<file path="config.mk">
export PLATFORM = ihp-sg13g2
export DESIGN_NAME = forwarding_scoreboard
export DESIGN_NICKNAME = d
export VERILOG_FILES = /design/src/rtl/forwarding_scoreboard.sv
export SDC_FILE = /design/constraint.sdc
export NUM_CORES = 1
export LEC_CHECK = 0
export BUFFER_PORTS_ARGS = -buffer_cell sg13g2_buf_2
export CAP_MARGIN = 20
export CORE_AREA = 22 22 91 94
export CTS_CLUSTER_DIAMETER = 80
export DETAILED_ROUTE_END_ITERATION = 10
export DIE_AREA = 0 0 113 116
export GPL_TIMING_DRIVEN = 0
export MAX_ROUTING_LAYER = Metal4
export PLACE_DENSITY = 0.65
export SKIP_CTS_REPAIR_TIMING = 1
export SLEW_MARGIN = 0
export SYNTH_ARGS = -nofsm -noshare
export SYNTH_HDL_FRONTEND = slang
export SYNTH_SLANG_ARGS = --single-unit
</file>
<file path="constraint.sdc">
create_clock -name clk -period 1 [get_ports clk]
set_clock_uncertainty 0.15 [all_clocks]
set_input_delay 0.2 -clock clk [delete_from_list [all_inputs] [get_ports clk]]
set_output_delay 0.2 -clock clk [all_outputs]
set_load 0.05 [all_outputs]
</file>
<file path="src/rtl/forwarding_scoreboard.sv">
// Tracks in-flight register writers and picks per-source forwarding stages; load-use stall and selects are zero-latency combinational.
// advance=0 holds all entries; optional load-use stall counter is enabled with FWD_SCOREBOARD_PERF_EN.
module forwarding_scoreboard #(
    parameter int  REG_W   = 3,
    parameter int  NUM_SRC = 2,
    parameter int  DEPTH   = 3,
    localparam int SEL_W   = $clog2(DEPTH + 1)
) (
    input  logic                       clk,
    input  logic                       rst,
    input  logic                       advance,
    input  logic                       flush,
    input  logic                       id_valid,
    input  logic                       id_regwrite,
    input  logic [REG_W-1:0]           id_dest,
    input  logic                       id_is_load,
    input  logic [NUM_SRC*REG_W-1:0]   src_num,
    input  logic [NUM_SRC-1:0]         src_en,
    output logic [NUM_SRC*SEL_W-1:0]   fwd_sel,
    output logic                       load_use_stall,
    output logic [15:0]                stall_count
);

    logic [DEPTH:1]            wr_valid_q, wr_valid_d;
    logic [DEPTH:1]            is_load_q,  is_load_d;
    logic [DEPTH:1][REG_W-1:0] dest_q,     dest_d;

    // Scan oldest to youngest so the youngest matching writer wins.
    always_comb begin
        fwd_sel        = '0;
        load_use_stall = 1'b0;
        for (int i = 0; i < NUM_SRC; i++) begin
            for (int k = DEPTH; k >= 1; k--) begin
                if (src_en[i] && wr_valid_q[k] && (dest_q[k] == src_num[i*REG_W +: REG_W]))
                    fwd_sel[i*SEL_W +: SEL_W] = SEL_W'(k);
            end
            if (src_en[i] && wr_valid_q[1] && is_load_q[1] &&
                (dest_q[1] == src_num[i*REG_W +: REG_W]))
                load_use_stall = 1'b1;
        end
    end

    always_comb begin
        wr_valid_d = wr_valid_q;
        is_load_d  = is_load_q;
        dest_d     = dest_q;
        if (advance) begin
            for (int k = 2; k <= DEPTH; k++) begin
                wr_valid_d[k] = wr_valid_q[k-1];
                is_load_d[k]  = is_load_q[k-1];
                dest_d[k]     = dest_q[k-1];
            end
            if (flush || load_use_stall) begin
                wr_valid_d[1] = 1'b0;
                is_load_d[1]  = 1'b0;
                dest_d[1]     = '0;
            end else begin
                wr_valid_d[1] = id_valid & id_regwrite;
                is_load_d[1]  = id_is_load;
                dest_d[1]     = id_dest;
            end
        end else if (flush) begin
            wr_valid_d[1] = 1'b0;
        end
    end

    always_ff @(posedge clk) begin
        if (rst) begin
            wr_valid_q <= '0;
            is_load_q  <= '0;
            dest_q     <= '0;
        end else begin
            wr_valid_q <= wr_valid_d;
            is_load_q  <= is_load_d;
            dest_q     <= dest_d;
        end
    end

`ifdef FWD_SCOREBOARD_PERF_EN
    logic [15:0] stall_count_q, stall_count_d;

    always_comb begin
        stall_count_d = stall_count_q;
        if (advance && load_use_stall && (stall_count_q != 16'hFFFF))
            stall_count_d = stall_count_q + 16'd1;
    end

    always_ff @(posedge clk) begin
        if (rst)
            stall_count_q <= 16'h0000;
        else
            stall_count_q <= stall_count_d;
    end

    assign stall_count = stall_count_q;
`else
    assign stall_count = 16'h0000;
`endif

endmodule

</file>
==> flow_metrics.py, run 1 <==
metrics = {
    "clock_tree": {
        "cts_buffer_depth": 2,
        "clk_latency_ns": 0.17,
        "cts_sinks": 13,
        "root_buffer": "buf_2",
        "cts_tree": "done",
        "cts_max_level": 1,
        "numCtsBuffers": 3,
        "clk_pin_slew_worst_paths_ns": 0.07,
    },
    "floorplanning": {
        "rows": 18,
        "dieArea_um2": 13100,
        "initial_utilization": 0.345,
        "taps": 0,
        "ioPinCount": 39,
        "die_h_um": 116,
        "die_width_um": 113,
        "core_um2": 4670,
    },
    "detailed_routing": {
        "drc_errors": 0,
        "dr.pass1.iters": 4,
        "wl_per_cell_um": 21.6,
        "ant_nets": 0,
        "viasPerCell": 4.88,
        "drt-total-wl_um": 3880,
        "vias": 874,
        "drtIter0Drc": 46,
    },
    "global_routing": {
        "antenna_found_initial": 0,
        "grt_pass1_wl_um": 5710,
        "grt_pass1_vias": 842,
        "track_usage": 0.0543,
        "grt_max_degree": 9,
        "gr-total-overflow": 0,
    },
    "outcome": {
        "violations": "setup timing",
        "run_status": "finished with violations",
    },
    "sta": {
        "slew_viol_final": 0,
        "setup_viol": 10,
        "hold_slack_ns": 0.0444,
        "finalHoldViolations": 0,
        "post-route-period-util": 1.42,
        "setup_ws_ns": -0.425,
        "rsz0062_at_grt": "true",
        "drv_fanout": 0,
        "fmax_mhz": 702,
        "slew_headroom": 0.909,
        "fin_crit_ns": 1.42,
        "tns_ns": -2.75,
        "worst_pin_slew_ns": 0.228,
    },
    "synth": {
        "synth_area_per_cell_um2": 14.0,
        "synthCells": 115,
        "ys_seq_area_frac": 0.395,
        "synthFlopType": "dfrbpq_1",
        "synth_cell_type_count": 20,
        "ys_ff_latch": 13,
        "yosys_warnings": 1,
        "syn_area_um2": 1610,
    },
    "critical_path": {
        "critPathArrivalTime_ns": 1.07,
        "crit_chain": "xor2_1 > nor2_1 > nand4_1 > o21ai_1 > buf_2",
        "slowest_stage": "dfrbpq_2",
        "slowest_delay_ns": 0.22,
        "critPathKind": "flop to primary output",
        "cp-start-kind": "flop",
        "crit_required_ns": 0.65,
        "critPathCaptureType": "primary output",
        "cp_max_fo": 3,
    },
    "power_and_ir_drop": {
        "worst_ir_drop_vdd_v": 0.00387,
        "p_leak_uw": 0.163,
        "power_density_nw_per_um2": 494,
    },
    "layout": {
        "antennaDiodeCount": 0,
        "final_util": 0.460,
        "layout-drive-gt1-share": 0.196,
        "final_cells": 179,
        "layout.nets": 198,
        "area.growth.synth_to_final_pct": 33.3,
    },
    "placement": {
        "place_ws_ns": -0.360,
        "io_buffers": 20,
        "place.gp.congestion": 0.667,
        "dp.cells": 165,
        "dp_hpwl_um": 3200,
    },
    "hold_path": {
        "hp-class": "primary input to flop",
    },
    "job": {
        "max-cap-violations": 0,
    },
}
==> area by class of cell <==
type	instances	area [µm²]
buffer	18	147
clock buffer	3	27.2
fill	304	2520
timing repair buffer	33	296
multi-input combinational	78	795
tie	29	210
inverter	4	23.6
clock inverter	1	5.44
sequential	13	646
==> critical path, delay by kind of cell, from the launching register on <==
| kind | cells | cell delay (ns) |
|---|---|---|
| xor+xnor | 1 | 0.10 |
| simple gates | 2 | 0.27 |
| buf+inv | 1 | 0.18 |
| flops | 1 | 0.22 |
| compound gates | 1 | 0.14 |
==> sequential cells by signal (all words and copies together) (netlist names) <==
name / cells
wr_valid_q: 3
dest_q: 9
is_load_q: 1
==> path summary, 6_finish.rpt <==
check	startpoint	end	slack, ns	cells past startpoint
min reg2reg	is_load_q[1]	is_load_q[1]	0.15	2
max reg2reg	dest_q[2]	dest_q[2]	-0.16	5
max	dest_q[6]	fwd_sel[0]	-0.42	5
min	advance	dest_q[4]	0.04	3
==> synthesized netlist by cell type, types with 2 or more instances <==
cell / number / area (µm²)
and4_1: 2 / 29.0
nor2_1: 5 / 36.3
a21oi_1: 10 / 90.7
xnor2_1: 10 / 145
nand4_1: 6 / 65.3
buf_1: 17 / 123
inv_1: 3 / 16.3
xor2_1: 8 / 116
nand2_1: 24 / 174
o21ai_1: 7 / 63.5
and2_1: 2 / 18.1
dfrbpq_1: 13 / 637
==> where the power goes <==
group / internal, µW / switching, µW / total [µW]
Combinational: 56.6 / 118 / 175
Sequential: 711 / 7.63 / 718
Clock: 63.4 / 105 / 168
==> cells in the final DEF, fill, tap and decap left out, types with 6 or more instances in the layout <==
cell,count
a21oi_1,10
buf_1,28
buf_2,22
dfrbpq_1,8
nand2_1,24
nand4_1,6
o21ai_1,7
tiehi,13
tielo,16
xnor2_1,10
xor2_1,8
==> layer usage <==
metal	up-vias	GRT usage	routed length (µm)
Metal1	469	-	-
Metal2	387	0.0979	2070
Metal3	18	0.0626	1700
Metal4	0	0	103
Metal5	-	-	0
==> per-stage QoR <==
step / power, µW / instance area (µm²)
global route: 1100 / 2150
global placement: 892 / 2000
finish: 1060 / 2150
floorplan: 855 / 1820
CTS: 1060 / 2050
detailed placement: 899 / 2020
==> cell families (layout without fill, tap and decap cells) <==
logic type,count (synthesis),in the layout,synth area share
xor gates and xnor gates,18,18,0.162
AOI/OAI and AO/OA,18,18,0.105
DFF,13,13,0.395
other,2,29,0.00900
and+or+nand+nor,42,42,0.224
buffers and inverters,22,59,0.106
No activity file was read; power rests on OpenSTA's default activity.
==> inputs of run 2 (changes only) <==
--- a/config.mk
+++ b/config.mk
@@ -8,6 +8,7 @@
 export BUFFER_PORTS_ARGS = -buffer_cell sg13g2_buf_2
 export CAP_MARGIN = 20
 export CORE_AREA = 22 22 91 94
+export CTS_BUF_LIST = sg13g2_buf_8
 export CTS_CLUSTER_DIAMETER = 80
 export DETAILED_ROUTE_END_ITERATION = 10
 export DIE_AREA = 0 0 113 116
==> run 2 against run 1 <==
Compared with the run above:
- the flow still finishes with violations (setup timing)
- setup slack improved by 0.058 ns
- global-route usage barely moved
- sequential power up 1%
- critical path depth stayed put
- cell count rose by 0.56%
- sequential share of layout area is 1.1 points lower
- via count is 0.23% higher
- die area unchanged
- largest cell class unchanged
- highest routed layer unchanged
==> flow_metrics.py, run 2 (synthesized netlist as in run 1, its figures left out) <==
metrics = {
    "outcome": {
        "run_status": "finished with violations",
        "violations": "setup timing",
    },
    "job": {
        "max-cap-violations": 0,
    },
    "power_and_ir_drop": {
        "power_density_nw_per_um2": 565,
        "worst_ir_drop_vdd_v": 0.00687,
        "p_leak_uw": 0.160,
    },
    "sta": {
        "slew_headroom": 0.930,
        "rsz0062_at_grt": "true",
        "post-route-period-util": 1.37,
        "fin_crit_ns": 1.37,
        "drv_fanout": 0,
        "slew_viol_final": 0,
        "setup_viol": 10,
        "worst_pin_slew_ns": 0.175,
        "setup_ws_ns": -0.367,
        "tns_ns": -2.15,
        "fmax_mhz": 732,
        "finalHoldViolations": 0,
    },
    "hold_path": {
        "hp-class": "primary input to flop",
        "hold_start": "advance",
    },
    "global_routing": {
        "grt_pass1_wl_um": 5740,
        "grt_pass1_vias": 834,
        "track_usage": 0.0546,
        "antenna_found_initial": 0,
        "gr-total-overflow": 0,
        "grt_max_degree": 9,
    },
    "layout": {
        "largest_reg_flops": 9,
        "layout_common_cells": "buf_1 (28), nand2_1 (24), buf_2 (18)",
        "area.growth.synth_to_final_pct": 38.2,
        "layout_commonest_cell": "buf_1",
        "nFillCells": 300,
        "layout-drive-gt1-share": 0.211,
        "max_flop_register": "dest_q",
        "final_cells": 180,
        "regArea_um2": 646,
        "antennaDiodeCount": 0,
        "multi_input_area_um2": 802,
        "layout.nets": 199,
        "top_regs": "dest_q (9), wr_valid_q (3), is_load_q (1)",
    },
    "clock_tree": {
        "numCtsBuffers": 3,
        "root_buffer": "buf_8",
        "cts_max_level": 1,
        "cts_tree": "done",
        "clk_latency_ns": 0.13,
        "clk_pin_slew_worst_paths_ns": 0.03,
        "cts_buffer_depth": 2,
        "cts_sinks": 13,
    },
    "critical_path": {
        "crit_required_ns": 0.65,
        "critPathCaptureType": "primary output",
        "critPathArrivalTime_ns": 1.02,
        "cp_max_fo": 3,
        "r2r-start": "dest_q[2]",
        "critPathKind": "flop to primary output",
        "cp-start-kind": "flop",
        "startpoint": "dest_q[6]",
    },
    "detailed_routing": {
        "ant_nets": 0,
        "drc_errors": 0,
        "viasPerCell": 4.87,
        "drtIter0Drc": 61,
        "dr.pass1.iters": 4,
        "wl_per_cell_um": 22.1,
        "drt-total-wl_um": 3970,
        "vias": 876,
    },
    "floorplanning": {
        "taps": 0,
        "initial_utilization": 0.345,
        "core_um2": 4670,
        "dieArea_um2": 13100,
        "rows": 18,
        "die_h_um": 116,
        "die_width_um": 113,
        "ioPinCount": 39,
    },
    "placement": {
        "dp.cells": 165,
        "place.gp.congestion": 0.667,
        "io_buffers": 20,
        "dp_hpwl_um": 3200,
        "place_ws_ns": -0.360,
    },
}
==> run 2: changes by cell type in the layout (fill, tap and decap cells not counted) <==
| cell | previous run | this run |
|---|---|---|
| buf_2 | 22 | 18 |
| buf_8 | 1 | 5 |
| nor2_1 | 4 | 2 |
| nor2_2 | 1 | 3 |
| buf_4 | 3 | 4 |
==> run 2: area by class of cell <==
class                   instances  area share
flip-flops and latches         13       0.290
inverters                       4      0.0106
repair buffers                 34       0.146
clock inverters                 1     0.00244
plain buffers                  18      0.0659
clock buffers                   3      0.0317
tie cells                      29      0.0944
multi-input cells              78       0.360
==> run 2: path summary, 6_finish.rpt <==
| check | to | slack [ns] | depth (start not counted) |
|---|---|---|---|
| worst min register to register | is_load_q[1] | 0.13 | 2 |
| worst max register to register | dest_q[2] | -0.16 | 6 |
| worst min-delay path | dest_q[4] | 0.1 | 3 |
| worst max-delay path | fwd_sel[0] | -0.37 | 5 |
==> run 2: metal layers <==
layer / vias to the layer above / GRT usage / wire length [µm]
Metal2: 390 / 0.0983 / 2220
Metal3: 10 / 0.0632 / 1710
Metal4: 0 / 0 / 46
Metal1: 476 / - / -
Metal5: - / - / 0
==> run 2: critical path: stages (launching register included) <==
cell	delay, ns
dfrbpq_2	0.20
xor2_1	0.10
nor2_1	0.10
nand4_1	0.17
o21ai_1	0.14
buf_2	0.18
==> run 2: per-stage QoR <==
| step | instance area, µm² | hold WS [ns] | util | total power [µW] |
|---|---|---|---|---|
| floorplan | 1820 | 0.113 | - | 855 |
| global placement | 2000 | 0.129 | 0.428 | 892 |
| detailed placement | 2020 | 0.134 | 0.433 | 899 |
| CTS | 2100 | 0.0932 | 0.449 | 1250 |
| global route | 2230 | 0.104 | 0.477 | 1300 |
| finish | 2230 | 0.0971 | 0.477 | 1260 |
==> run 2: where the power goes <==
part | switching (µW) | total [µW] | internal, µW
combinational | 121 | 180 | 59.3
clock | 127 | 352 | 224
sequential | 7.84 | 727 | 719
==> inputs of run 3 (changes only) <==
--- a/config.mk
+++ b/config.mk
@@ -7,16 +7,17 @@
 export LEC_CHECK = 0
 export BUFFER_PORTS_ARGS = -buffer_cell sg13g2_buf_2
 export CAP_MARGIN = 20
-export CORE_AREA = 22 22 91 94
+export CORE_AREA = 22 22 85 88
 export CTS_BUF_LIST = sg13g2_buf_8
 export CTS_CLUSTER_DIAMETER = 80
 export DETAILED_ROUTE_END_ITERATION = 10
-export DIE_AREA = 0 0 113 116
+export DIE_AREA = 0 0 107 110
 export GPL_TIMING_DRIVEN = 0
 export MAX_ROUTING_LAYER = Metal4
-export PLACE_DENSITY = 0.65
+export PLACE_DENSITY = 0.75
+export SETUP_SLACK_MARGIN = 0.3
 export SKIP_CTS_REPAIR_TIMING = 1
-export SLEW_MARGIN = 0
+export SLEW_MARGIN = 20
 export SYNTH_ARGS = -nofsm -noshare
 export SYNTH_HDL_FRONTEND = slang
 export SYNTH_SLANG_ARGS = --single-unit
==> run 3 against run 2 <==
Compared with the run above:
- the flow still finishes with violations (setup timing)
- hold slack got worse by 0.016 ns
- sequential cell count did not move
- design area rose by 3.7%
- first-iteration DRC count fell by 38%
- clock-buffer cell count did not move
- routed wire length fell by 4.5%
- core utilization rose by 9.5 points
- critical path depth did not move
- die area fell by 10%
- largest cell class unchanged
==> flow_metrics.py, run 3 (synthesized netlist as in run 1, its figures left out) <==
metrics = {
    "critical_path": {
        "worstRegToRegCells": 6,
        "cp-start-kind": "flop",
        "critPathCaptureType": "primary output",
        "r2r-start": "dest_q[1]",
        "worstReg2RegEnd": "dest_q[2]",
        "rrSetupSlack_ns": -0.17,
        "critPathKind": "flop to primary output",
        "critPathArrivalTime_ns": 1.00,
        "crit_required_ns": 0.65,
        "cp_max_fo": 4,
    },
    "detailed_routing": {
        "wl_per_cell_um": 20.9,
        "drtIter0Drc": 38,
        "dr.pass1.iters": 4,
        "drc_errors": 0,
        "ant_nets": 0,
        "drt-total-wl_um": 3790,
        "vias": 878,
        "viasPerCell": 4.85,
    },
    "layout": {
        "final_cells": 181,
        "layout_common_cells": "buf_1 (27), nand2_1 (22), buf_2 (19)",
        "max_flop_register": "dest_q",
        "layout.nets": 200,
        "area.growth.synth_to_final_pct": 43.4,
        "fin_area_um2": 2310,
        "multi_input_area_um2": 836,
        "layout_commonest_cell": "buf_1",
        "nFillCells": 213,
        "regArea_um2": 655,
        "antennaDiodeCount": 0,
        "layout-drive-gt1-share": 0.293,
        "largest_reg_flops": 9,
        "top_regs": "dest_q (9), wr_valid_q (3), is_load_q (1)",
    },
    "placement": {
        "dp_hpwl_um": 3150,
        "post_dp_cell_area_um2": 2020,
        "dp.cells": 165,
        "place.gp.congestion": 0.629,
        "io_buffers": 20,
    },
    "power_and_ir_drop": {
        "power.total_uw": 1270,
        "power.switching_uw": 259,
        "swShare": 0.204,
        "pwr-share-comb": 0.145,
        "power_density_nw_per_um2": 547,
        "p_int_uw": 1010,
        "clkPwrFrac": 0.279,
        "p_leak_uw": 0.124,
        "seqPwrFrac": 0.576,
        "worst_ir_drop_vdd_v": 0.00339,
    },
    "sta": {
        "post-route-period-util": 1.35,
        "slew_headroom": 0.917,
        "tns_ns": -2.24,
        "worst_pin_slew_ns": 0.209,
        "rsz0062_at_grt": "true",
        "hold_slack_ns": 0.0810,
        "fin_crit_ns": 1.35,
        "fmax_mhz": 743,
        "finalHoldViolations": 0,
        "slew_viol_final": 0,
        "setup_viol": 10,
        "drv_fanout": 0,
        "setup_ws_ns": -0.346,
    },
    "floorplanning": {
        "ioPinCount": 39,
        "die_h_um": 110,
        "dieArea_um2": 11800,
        "core_um2": 4040,
        "taps": 0,
        "rows": 17,
        "initial_utilization": 0.399,
        "die_width_um": 107,
    },
    "global_routing": {
        "metal4_usage": 0,
        "track_usage": 0.0615,
        "grt_pass1_vias": 881,
        "antenna_found_initial": 0,
        "busiest_layer": "Metal2",
        "grt_max_degree": 9,
        "gr-total-overflow": 0,
        "metal3_usage": 0.0621,
        "globalRoutemetal2Util": 0.122,
        "grt_pass1_wl_um": 5640,
    },
    "outcome": {
        "run_status": "finished with violations",
        "violations": "setup timing",
    },
    "clock_tree": {
        "numCtsBuffers": 3,
        "root_buffer": "buf_8",
        "cts_buffer_depth": 2,
        "clk_latency_ns": 0.13,
        "clk_pin_slew_worst_paths_ns": 0.03,
        "cts_tree": "done",
        "cts_sinks": 13,
        "cts_max_level": 1,
    },
    "job": {
        "max-cap-violations": 0,
    },
    "hold_path": {
        "worst_hold_path.num_cells": 2,
        "hold_end": "dest_q[4]",
        "hold_start": "rst",
        "hp-class": "primary input to flop",
    },
}
-- run 3: metal layers --
| layer | part of all wire | routed length, µm |
|---|---|---|
| Metal5 | 0 | 0 |
| Metal2 | 0.60 | 2260 |
| Metal4 | 0.014 | 53 |
| Metal3 | 0.39 | 1480 |
-- run 3: final cells by class --
| cell class | count | share of cell area |
|---|---|---|
| flip-flops and latches | 13 | 0.283 |
| tie cells | 29 | 0.0910 |
| repair buffers | 35 | 0.155 |
| clock inverters | 1 | 0.00235 |
| multi-input cells | 78 | 0.362 |
| inverters | 4 | 0.0125 |
| clock buffers | 3 | 0.0306 |
| plain buffers | 18 | 0.0635 |
-- run 3: how the worst max path moves through the flow --
stage	start	end	slack, ns
after floorplan	src_num[0]	fwd_sel[0]	-0.26
after global placement	src_num[0]	load_use_stall	-0.32
after detailed placement	src_num[0]	load_use_stall	-0.36
after CTS	dest_q[0]	load_use_stall	-0.44
after global routing	dest_q[2]	fwd_sel[0]	-0.38
final	dest_q[1]	fwd_sel[0]	-0.35
-- run 3: stage by stage --
| stage | worst slack, ns | util |
|---|---|---|
| 6_report | -0.346 | 0.573 |
| 5_1_grt | -0.381 | 0.573 |
| 4_1_cts | -0.436 | 0.520 |
| 3_5_place_dp | -0.355 | 0.501 |
| 3_3_place_gp | -0.324 | 0.496 |
| 2_1_floorplan | -0.258 | - |
-- run 3: critical path, stage by stage (launching register included) --
cell	delay, ns
dfrbpq_2	0.21
xnor2_1	0.10
nand4_1	0.20
buf_2	0.14
o21ai_1	0.05
buf_4	0.16
-- run 3: power groups by stage --
| stage | clock [µW] | sequential [µW] | combinational [µW] |
|---|---|---|---|
| floorplan | 0 | 732 | 124 |
| global placement | 0 | 734 | 158 |
| detailed placement | 0 | 734 | 164 |
| CTS | 361 | 728 | 164 |
| global route | 381 | 730 | 196 |
| finish | 353 | 729 | 183 |
